===== config.mk =====
export PLATFORM = asap7
export DESIGN_NAME = regfile_write_arbiter
export DESIGN_NICKNAME = d
export VERILOG_FILES = /design/src/rtl/lc3_pkg.sv /design/src/rtl/regfile_write_arbiter.sv
export SDC_FILE = /design/constraint.sdc
export NUM_CORES = 1
export LEC_CHECK = 0
export BUFFER_PORTS_ARGS = -buffer_cell BUFx3_ASAP7_75t_R
export CORE_UTILIZATION = 36
export CORNER = BC
export CTS_CLUSTER_DIAMETER = 10
export DETAILED_ROUTE_END_ITERATION = 16
export PLACE_DENSITY = 0.75
export SLEW_MARGIN = 20
export SYNTH_ARGS = -nofsm -noshare
export SYNTH_HDL_FRONTEND = slang
export SYNTH_SLANG_ARGS = --single-unit
export TNS_END_PERCENT = 1

===== constraint.sdc =====
# times in ps, capacitances in fF
create_clock -name i_CLK -period 210 [get_ports i_CLK]
set_clock_uncertainty 5 [all_clocks]
set_input_delay 10.5 -clock i_CLK [delete_from_list [all_inputs] [get_ports i_CLK]]
set_output_delay 10.5 -clock i_CLK [all_outputs]
set_load 0.5 [all_outputs]

===== src/rtl/lc3_pkg.sv =====
// rtl/lc3_pkg.sv - shared LC-3 datapath widths and write-arbiter state encoding
package lc3_pkg;

  localparam int DATA_W   = 16;
  localparam int ADDR_W   = 3;
  localparam int NUM_REGS = 2**ADDR_W;

  typedef enum logic [1:0] {
    RST,
    CLEAR,
    RUN
  } arb_state_t;

endpackage


===== src/rtl/regfile_write_arbiter.sv =====
// rtl/regfile_write_arbiter.sv - register-file write port arbiter: CPU writeback vs debug writes, with clear sequencing
module regfile_write_arbiter #(
  parameter int DATA_W     = lc3_pkg::DATA_W,
  parameter int ADDR_W     = lc3_pkg::ADDR_W,
  parameter int STARVE_MAX = 4
) (
  input  logic              i_CLK,
  input  logic              i_RST_N,
  input  logic              i_cpu_ld,
  input  logic [ADDR_W-1:0] i_cpu_dr,
  input  logic [DATA_W-1:0] i_bus,
  input  logic              i_dbg_req,
  input  logic [ADDR_W-1:0] i_dbg_addr,
  input  logic [DATA_W-1:0] i_dbg_data,
  input  logic              i_clr_req,
  output logic              o_ld_reg,
  output logic [ADDR_W-1:0] o_dr_addr,
  output logic [DATA_W-1:0] o_wr_data,
  output logic              o_dbg_ack,
  output logic              o_cpu_stall,
  output logic              o_busy
);

  localparam int NUM_REGS = 2**ADDR_W;
  localparam int SW       = $clog2(STARVE_MAX + 1);

  lc3_pkg::arb_state_t state, state_nxt;
  logic [ADDR_W-1:0]   clr_cnt, clr_cnt_nxt;
  logic [SW-1:0]       starve_cnt, starve_cnt_nxt;
  logic                dbg_grant;

  always_ff @(posedge i_CLK or negedge i_RST_N) begin
    if (!i_RST_N) begin
      state      <= lc3_pkg::RST;
      clr_cnt    <= '0;
      starve_cnt <= '0;
    end else begin
      state      <= state_nxt;
      clr_cnt    <= clr_cnt_nxt;
      starve_cnt <= starve_cnt_nxt;
    end
  end

  always_comb begin
    state_nxt      = state;
    clr_cnt_nxt    = clr_cnt;
    starve_cnt_nxt = '0;
    dbg_grant      = 1'b0;
    o_ld_reg       = 1'b0;
    o_dr_addr      = '0;
    o_wr_data      = '0;
    o_dbg_ack      = 1'b0;
    o_cpu_stall    = i_cpu_ld;
    o_busy         = 1'b1;

    case (state)
      lc3_pkg::RST: begin
        state_nxt   = lc3_pkg::CLEAR;
        clr_cnt_nxt = '0;
      end

      lc3_pkg::CLEAR: begin
        o_ld_reg    = 1'b1;
        o_dr_addr   = clr_cnt;
        // Counter wraps to zero naturally on the last register.
        clr_cnt_nxt = clr_cnt + 1'b1;
        if (clr_cnt == ADDR_W'(NUM_REGS - 1)) begin
          state_nxt = lc3_pkg::RUN;
        end
      end

      lc3_pkg::RUN: begin
        o_busy      = 1'b0;
        o_cpu_stall = 1'b0;
        dbg_grant   = i_dbg_req && (!i_cpu_ld || starve_cnt == SW'(STARVE_MAX));
        if (dbg_grant) begin
          o_ld_reg    = 1'b1;
          o_dr_addr   = i_dbg_addr;
          o_wr_data   = i_dbg_data;
          o_dbg_ack   = 1'b1;
          o_cpu_stall = i_cpu_ld;
        end else if (i_cpu_ld) begin
          o_ld_reg  = 1'b1;
          o_dr_addr = i_cpu_dr;
          o_wr_data = i_bus;
        end

        if (i_dbg_req && !dbg_grant) begin
          starve_cnt_nxt = (starve_cnt == SW'(STARVE_MAX)) ? starve_cnt : starve_cnt + 1'b1;
        end

        // This cycle's write still commits; clearing starts next cycle.
        if (i_clr_req) begin
          state_nxt   = lc3_pkg::CLEAR;
          clr_cnt_nxt = '0;
        end
      end

      default: begin
        state_nxt   = lc3_pkg::RST;
        clr_cnt_nxt = '0;
      end
    endcase
  end

endmodule


==> results of run 1 <==
==> kinds of logic (layout without fill, tap and decap cells) <==
kind of cell	Yosys count	after routing	synth area share
other cells	1	8	0.00452
compound gates	31	31	0.394
buf+inv	10	84	0.0664
xor+xnor	2	2	0.0332
flops	8	8	0.314
simple gates	19	20	0.189
==> per-stage QoR <==
step	util	area [um^2]	cells	total power [uW]	setup slack [ps]
final	0.700	17.5	189	352	7.92
after global routing	0.700	17.5	189	365	1.78
after CTS	0.696	17.4	188	351	0.334
after detailed placement	0.665	16.6	178	309	22.4
after global placement	0.665	16.6	178	307	25.3
after floorplan	-	9.97	78	234	34.9
==> layer usage <==
metal	vias to the layer above	share of wire
M3	97	0.42
M2	569	0.35
M4	24	0.19
M1	447	-
M7	-	0
M5	0	0.034
M6	0	0
==> area by class of cell <==
| cell class | instances | area (um^2) | area share |
|---|---|---|---|
| Clock buffer | 3 | 0.219 | 0.0125 |
| Inverter | 6 | 0.262 | 0.0150 |
| Multi-Input combinational cell | 53 | 6.05 | 0.347 |
| Sequential cell | 8 | 3.03 | 0.174 |
| Tap cell | 36 | 1.05 | 0.0602 |
| Tie cell | 8 | 0.350 | 0.0201 |
| Timing Repair Buffer | 75 | 6.49 | 0.372 |
==> worst register-to-register path: stages, from the launching register on <==
cell,delay [ps]
DFFASRHQNx1,58
INVx1,21
NAND2x1,22
OA33x2,30
INVx1,7
==> what timing repair did <==
item / CTS / global route
endpoints found under the setup margin: 19 / 19
setup buffers: 2 / 0
hold buffers: 5 / 0
cloned: 0 / 1
endpoints found under the hold margin: 10 / 0
==> flip-flops by register name, indices dropped and copies added, names as in the netlist <==
signal and flops:
clr_cnt 3, starve_cnt 3, state 2
==> synthesized netlist by cell type, types with 2 or more instances <==
| library cell | n | area [um^2] |
|---|---|---|
| NAND2x1 | 2 | 0.175 |
| AO21x1 | 2 | 0.175 |
| OR3x1 | 5 | 0.437 |
| OAI21x1 | 5 | 0.583 |
| DFFASRHQNx1 | 8 | 3.03 |
| AND3x1 | 4 | 0.350 |
| INVx1 | 6 | 0.262 |
| OA21x2 | 3 | 0.306 |
| BUFx2 | 2 | 0.146 |
| AO32x1 | 9 | 1.05 |
| AO221x2 | 3 | 0.481 |
| NOR2x1 | 3 | 0.262 |
| AO32x2 | 7 | 0.919 |
==> power by group through the flow <==
stage	combinational, uW	clock, uW	sequential [uW]
after floorplan	133	0	101
after global placement	205	0	102
after detailed placement	206	0	103
after CTS	214	37.2	99.6
after global routing	224	39.1	102
final	214	36.5	101
==> worst min-delay path by stage <==
stage | to | cells past startpoint | startpoint
floorplan | clr_cnt[0] | 0 | i_RST_N
detailed placement | starve_cnt[0] | 1 | i_RST_N
CTS | starve_cnt[1] | 3 | i_cpu_ld
finish | starve_cnt[1] | 3 | i_cpu_ld
global route | starve_cnt[1] | 3 | i_cpu_ld
global placement | starve_cnt[2] | 1 | i_RST_N
==> metrics, run 1 <==
status=complete, no violations; M2 wire length=112 um; Die Height=7.18 um; Crit path arrival time=187 ps; largest net degree at the start of global routing=20; leading cell type in the layout, fill and taps excluded=BUFx3; VDD IR max=5.50 mV; Num CTS Buffers=3; vias in the first global route=1061; setup TNS=0 ps; # setup viols final=0; Final nets=198; CTS tree=done; unrepaired setup endpoints after global routing=no; residual DRC count=0; total grt overflow=0; R2R setup slack=55 ps; die area=51.6 um^2; I/O pins=66; Sw Ratio=0.360; GR Util M2=0.163; cell row count=18; maximum clock insertion buffer count=2; sequential share of the synthesized area=0.314; Clock Power Share=0.104; Async SR Flop Fraction=1.00; maxcap violations=0; first-pass GRT wire length=486 um; Seq pwr share=0.287; Max Freq=4.95 GHz; CTS sink count=8; IO Port Bufs=65; Detailed Routing Iterations Pass 1=4; clock-pin transition on the worst setup and hold timing paths=10 ps; Syn Std Cell Area=9.67 um^2; crit-path max FO=10; most frequent cells in the layout=BUFx3, AO32x1, BUFx2, DFFASRHQNx1, TIEHIx1; worst flop-to-flop path endpoint=clr_cnt[2]; Avg Cell Area, Syn=0.136 um^2; Tot GR Track Use=0.0738; P_sw=126 uW; post-route ant nets=0; WL M4=61 um; Power Internal=225 uW; Core Area=24.9 um^2; Crit path buffers/inverters=1; Skew-Pair Late Insertion Delay=27 ps; Hold Vio Cnt, Final=0; Worst slew margin=0.839; end of the critical path=o_wr_data[14]; Synth Flop Type=DFFASRHQNx1; cts repair resizes=0; initial core utilization=0.388; Area Overhead vs Synth=80.5%; actual slew at the worst max-slew pin=51.5 ps; routed wire length=320 um; M3 usage=0.140; Final Max Tran Viols=0; final worst path period share=0.962; Slowest-stage cell, CP=DFFASRHQNx1; pwr/cell area=20200 nW/um^2; root buffer cell=BUFx2; HPWL Detailed=260 um; Ys Warns=1; combinational share of power=0.609; routed vias=1137; CP Depth=5; placer congestion estimate=0.483; Hold Crit Class=input port to flop; Reg2Reg Depth=4; CP Cell Sequence=NAND2x2 -> OR3x1 -> AND4x2 -> AO32x2 -> BUFx3; Antenna Cells=0; CP endpoint kind=primary output; Crit Path Category=flop to primary output; Initial DRC Count=34; Leak Pwr=0.0110 uW; most utilized layer in the global route result=M2; Unique masters post-synth=25; worst path required time=195 ps; WL M3=135 um; Worst Setup Start Kind=flop; top cell family by delay on the critical path=simple AND/OR/NAND/NOR gates; M4 GRT Util=0.0336; number of synthesized register bits=8; routed len/inst=1.69 um; Max stage delay on crit path=49 ps; die width=7.18 um; R2R Path Start=state[0]; Mapped Cells=71; H-tree depth=1; via/cell ratio=6.02; layout cell share with drive strength beyond 1=0.641; start point of the critical path=starve_cnt[0]; filler cell count=149; Final Critical Period=202 ps; worst-case hold slack=5.47 ps
Power figures use the tool's default switching activity.
==> inputs of run 2 (changes only) <==
ABC_AREA = 1   (was not set)
PLACE_DENSITY = 0.68   (was 0.75)
==> metrics, run 2 <==
most frequent cell after synthesis=NAND2x1; routed len/inst=1.45 um (-14%); status=complete, no violations; HPWL Detailed=306 um (+18%); worst path required time=195 ps (about the same); Async SR Flop Fraction=1.00 (unchanged); Antenna Cells=0 (unchanged); Area Overhead vs Synth=57.6%; via/cell ratio=5.34 (-11%); clock-pin transition on the worst setup and hold timing paths=11 ps (about the same); combinational share of power=0.666 (+0.057); placer congestion estimate=0.528 (+9.4%); crit-path max FO=14 (+4); Synth Flop Type=DFFASRHQNx1; total grt overflow=0 (unchanged); Power Internal=212 uW (-6.1%); pwr/cell area=17300 nW/um^2 (-14%); Initial DRC Count=1 (-97%); post-route ant nets=0 (unchanged); Top Registers=clr_cnt: 3 flops, starve_cnt: 3 flops, state: 2 flops; actual slew at the worst max-slew pin=60.7 ps (+9.13 ps); Worst Setup Start Kind=flop; Cells after DPL=230 (+29%); largest net degree at the start of global routing=21 (+5.0%); Tot GR Track Use=0.0688 (-0.00497); Worst slew margin=0.810 (-0.0285); Hold Vio Cnt, Final=0 (unchanged); WL M3=160 um (+19%); vias in the first global route=1327 (+25%); Unique masters post-synth=23 (-8.0%); Num CTS Buffers=3 (unchanged); die area=67.3 um^2 (+30%); Die Height=8.20 um (+14%); sequential share of the synthesized area=0.219 (-0.0948); filler cell count=225 (+51%); Final Max Tran Viols=0 (unchanged); maximum clock insertion buffer count=2 (unchanged); final worst path period share=0.953 (-0.00885); cts repair resizes=0 (unchanged); CTS tree=done; routed wire length=355 um (+11%); I/O pins=66 (unchanged); Leak Pwr=0.0145 uW (+32%); IO Port Bufs=65 (unchanged); maxcap violations=0 (unchanged); Synth area leaders=NAND2x1, DFFASRHQNx1, OAI21x1, AOI21x1, NOR2x1; Seq pwr share=0.234 (-0.053); Avg Cell Area, Syn=0.117 um^2 (-14%); layout cell share with drive strength beyond 1=0.473 (-0.168); Tot Pwr=378 uW (+7.3%); Max Freq=4.99 GHz (+0.93%); Syn Std Cell Area=13.9 um^2 (+43%); number of synthesized register bits=8 (unchanged); cell row count=22 (+4); Crit Path Category=flop to primary output; Sw Ratio=0.439 (+0.0799); H-tree depth=1 (unchanged); Synth top area share=0.253 (-0.0611); most frequent cells in the layout=BUFx3, NAND2x1, OAI21x1; # setup viols final=0 (unchanged); Skew-Pair Late Insertion Delay=28 ps (about the same); CTS sink count=8 (unchanged); Crit path arrival time=185 ps (-2 ps); P_sw=166 uW (+31%); M2 wire length=126 um (+13%); WL M4=34 um (-44%); root buffer cell=BUFx2; Core Area=36.6 um^2 (+47%); routed vias=1308 (+15%); residual DRC count=0 (unchanged); leading area contributor after synthesis=NAND2x1; Final nets=246 (+24%); initial core utilization=0.379 (-0.00895); leading cell type in the layout, fill and taps excluded=BUFx3; Ys Warns=1 (unchanged); CP endpoint kind=primary output; first-pass GRT wire length=595 um (+22%); non-filler cells, final=245 (+30%); unrepaired setup endpoints after global routing=no; Final Critical Period=200 ps (-1.86 ps); Mapped Cells=118 (+66%); VDD IR max=3.63 mV (-34%); Clock Power Share=0.100 (-0.004); Synth top cells by count=NAND2x1, OAI21x1, DFFASRHQNx1, INVx1, NOR2x1; Detailed Routing Iterations Pass 1=3 (-1); Hold Crit Class=input port to flop; die width=8.20 um (+14%)
-- run 2: cell types whose count changed after synthesis, moves of 5 or more --
cell and delta:
AOI21x1 +6, OAI21x1 +17, AO32x1 -9, NAND2x1 +38
OR3x1 -5, AO32x2 -7
-- run 2: power by group through the flow --
stage          Clock (uW)  Combinational, uW  Sequential [uW]
3_5_place_dp            0                229             92.6
5_1_grt              40.6                263             89.7
2_1_floorplan           0                158             90.4
4_1_cts              38.4                242             91.5
6_report             37.8                251             88.4
3_3_place_gp            0                226             91.7
-- run 2: path summary, 6_finish.rpt --
| kind | from | slack (ps) | depth (start not counted) | endpoint |
|---|---|---|---|---|
| worst min register to register | clr_cnt[2] | 33 | 1 | clr_cnt[2] |
| min in group asynchronous | i_RST_N | 8 | 4 | clr_cnt[2] |
| max in group asynchronous | i_RST_N | 179 | 4 | starve_cnt[1] |
| worst min-delay path | i_clr_req | 6 | 4 | state[1] |
| worst max register to register | state[0] | 54 | 5 | clr_cnt[2] |
| worst max-delay path | starve_cnt[0] | 10 | 7 | o_wr_data[9] |
-- run 2: what timing repair did --
action / 4_1_cts / 5_1_grt
cloned: 0 / 0
hold endpoints to repair: 8 / 0
pin swaps: 0 / 1
endpoints found under the setup margin: 14 / 18
hold buffers: 3 / 0
setup buffers: 4 / 5
-- run 2: through the flow --
stage	hold WS (ps)	instance area, um^2	utilization	setup TNS, ps	setup WS (ps)
6_report	6.10	21.8	0.597	0	9.78
5_1_grt	6.43	21.8	0.597	0	4.22
4_1_cts	5.71	21.4	0.585	-13.4	-2.07
3_5_place_dp	7.26	20.5	0.562	0	22.9
3_3_place_gp	6.74	20.5	0.562	0	26.9
2_1_floorplan	-11.4	14.2	-	0	46.2
-- run 2: cell type report --
type / count / area [um^2] / area share
clock buffer: 3 / 0.219 / 0.0100
inverter: 11 / 0.598 / 0.0274
multi-input combinational: 92 / 9.36 / 0.429
sequential: 8 / 3.03 / 0.139
tap: 44 / 1.28 / 0.0588
tie: 8 / 0.350 / 0.0160
timing repair buffer: 79 / 6.98 / 0.320
-- run 2: cells by family (layout without fill, tap and decap cells) --
group                     Yosys count  in the layout  synth area share
other                               1              8           0.00316
and+or+nand+nor                    59             59             0.394
DFF                                 8              8             0.219
buffers and inverters              17             93             0.102
AOI/OAI and AO/OA                  31             31             0.259
xor gates and xnor gates            2              2            0.0232
-- run 2: routing by layer --
| layer | part of all wire | vias to the layer above | GRT usage |
|---|---|---|---|
| M3 | 0.45 | 95 | 0.134 |
| M7 | 0 | - | 0 |
| M6 | 0 | 0 | 0 |
| M5 | 0.093 | 0 | 0.0361 |
| M2 | 0.35 | 642 | 0.145 |
| M4 | 0.096 | 39 | 0.0221 |
| M1 | - | 532 | - |
-- run 2: critical path, stage by stage (launching register included) --
cell         delay, ps
DFFASRHQNx1         51
BUFx3               20
NAND3x1             11
AOI21x1             14
BUFx6f              21
NAND2x1             14
OAI21x1              9
BUFx3               13
==> inputs of run 3 (changes only) <==
REMOVE_ABC_BUFFERS = 1   (was not set)
==> metrics, run 3 (same netlist as run 2, synthesis figures left out) <==
Area Overhead vs Synth=56.5%; Final Critical Period=203 ps (+2.80 ps); Final nets=244 (-0.81%); pwr/cell area=17300 nW/um^2 (+0.11%); post-route ant nets=0 (unchanged); status=complete, no violations; H-tree depth=1 (unchanged); Min-Delay Endpoint=state[1]; cell row count=22 (unchanged); Crit Path Category=flop to primary output; final worst path period share=0.967 (+0.0133); Hold Vio Cnt, Final=0 (unchanged); Final Max Tran Viols=0 (unchanged); Antenna Cells=0 (unchanged); unrepaired setup endpoints after global routing=no; placed cell area=20.5 um^2 (-0.28%); root buffer cell=BUFx2; # setup viols final=0 (unchanged); routed vias=1321 (+0.99%); Initial DRC Count=0 (-1); routed len/inst=1.48 um (+2.2%); Reg2Reg Depth=5 (unchanged); Max Freq=4.93 GHz (-1.4%); IO Port Bufs=65 (unchanged); clock-pin transition on the worst setup and hold timing paths=11 ps (about the same); Worst Setup Start Kind=flop; die width=8.20 um (unchanged); total grt overflow=0 (unchanged); hold path depth=4 (unchanged); most frequent cells in the layout=BUFx3, NAND2x1, OAI21x1; I/O pins=66 (unchanged); R2R setup slack=53 ps (about the same); Detailed Routing Iterations Pass 1=1 (-2); die area=67.3 um^2 (unchanged); Crit path arrival time=188 ps (+3 ps); R2R Path Start=state[0]; Die Height=8.20 um (unchanged); HPWL Detailed=296 um (-3.3%); CTS sink count=8 (unchanged); CTS tree=done; setup TNS=0 ps (unchanged); worst slack, placed=23.4 ps (+0.488 ps); residual DRC count=0 (unchanged); largest net degree at the start of global routing=20 (-4.8%); Num CTS Buffers=3 (unchanged); Skew-Pair Late Insertion Delay=28 ps (about the same); actual slew at the worst max-slew pin=62.6 ps (+1.95 ps); first-pass GRT wire length=583 um (-2.0%); PnR worst setup slack=6.99 ps (-2.80 ps); layout cell share with drive strength beyond 1=0.467 (-0.00530); worst flop-to-flop path endpoint=clr_cnt[2]; routed wire length=360 um (+1.4%); CP endpoint kind=primary output; VDD IR max=3.73 mV (+2.7%); Hold Crit Class=input port to flop; Worst slew margin=0.804 (-0.00611); maxcap violations=0 (unchanged); Top Registers=clr_cnt: 3 flops, starve_cnt: 3 flops, state: 2 flops; via/cell ratio=5.44 (+1.8%); design area=21.7 um^2 (-0.67%); crit-path max FO=19 (+5); leading cell type in the layout, fill and taps excluded=BUFx3; vias in the first global route=1279 (-3.6%); Leak Pwr=0.0144 uW (-0.92%); Hold Crit Start=i_clr_req; maximum clock insertion buffer count=2 (unchanged); Core Area=36.6 um^2 (unchanged); placer congestion estimate=0.559 (+5.7%); initial core utilization=0.379 (unchanged); Tot GR Track Use=0.0673 (-0.00149); worst path required time=195 ps (about the same)
==> run 3: changes by cell type in the layout (fill, tap and decap cells not counted) <==
cell    change
BUFx3       -3
BUFx4f      +1
==> run 3: timing repair <==
action / in CTS / in global routing
setup buffers: 6 / 1
hold buffers: 3 / 0
endpoints found under the hold margin: 8 / 0
pin swaps: 0 / 1
resized for setup: 0 / 1
setup endpoints to repair: 11 / 16
==> run 3: worst max path at each step <==
stage                  start            end  slack (ps)
3_3_place_gp   starve_cnt[0]    o_cpu_stall          26
3_5_place_dp   starve_cnt[0]    o_cpu_stall          23
6_report            state[1]  o_wr_data[15]           7
5_1_grt             state[1]  o_wr_data[15]         0.5
2_1_floorplan       state[1]   o_dr_addr[0]          37
4_1_cts             state[1]   o_wr_data[8]           4
==> run 3: worst max-delay path, stage by stage, from the launching register on <==
cell	delay [ps]
DFFASRHQNx1	52
INVx1	12
NAND3x1	14
AOI21x1	10
BUFx4f	26
NAND2x1	16
OAI21x1	11
BUFx3	14
==> run 3: final cells by class <==
class                   count  area (um^2)
repair buffers             77         6.84
fillers                   215         14.9
flip-flops and latches      8         3.03
well taps                  44         1.28
clock buffers               3        0.219
multi-input cells          92         9.36
tie cells                   8        0.350
inverters                  11        0.598
==> run 3: where the power goes <==
part | total [uW] | switching (uW) | internal [uW]
Combinational | 246 | 123 | 123
Clock | 38.2 | 19.1 | 19.1
Sequential | 91.1 | 24.0 | 67.2
==> run 3: stage by stage <==
| stage | utilization | total power (uW) | hold slack, ps | cells |
|---|---|---|---|---|
| 2_1_floorplan | - | 233 | -11.4 | 119 |
| 3_3_place_gp | 0.560 | 319 | 7.69 | 230 |
| 3_5_place_dp | 0.560 | 321 | 7.70 | 230 |
| 4_1_cts | 0.590 | 376 | 5.80 | 242 |
| 5_1_grt | 0.593 | 391 | 8.30 | 243 |
| 6_report | 0.593 | 375 | 6.18 | 243 |
==> run 3: layer usage <==
layer,track usage,routed length [um],up-vias
M1,-,-,528
M2,0.170,154,679
M3,0.117,149,97
M4,0.0197,42,17
M5,0.0258,14,0
M6,0,0,0
M7,0,0,-
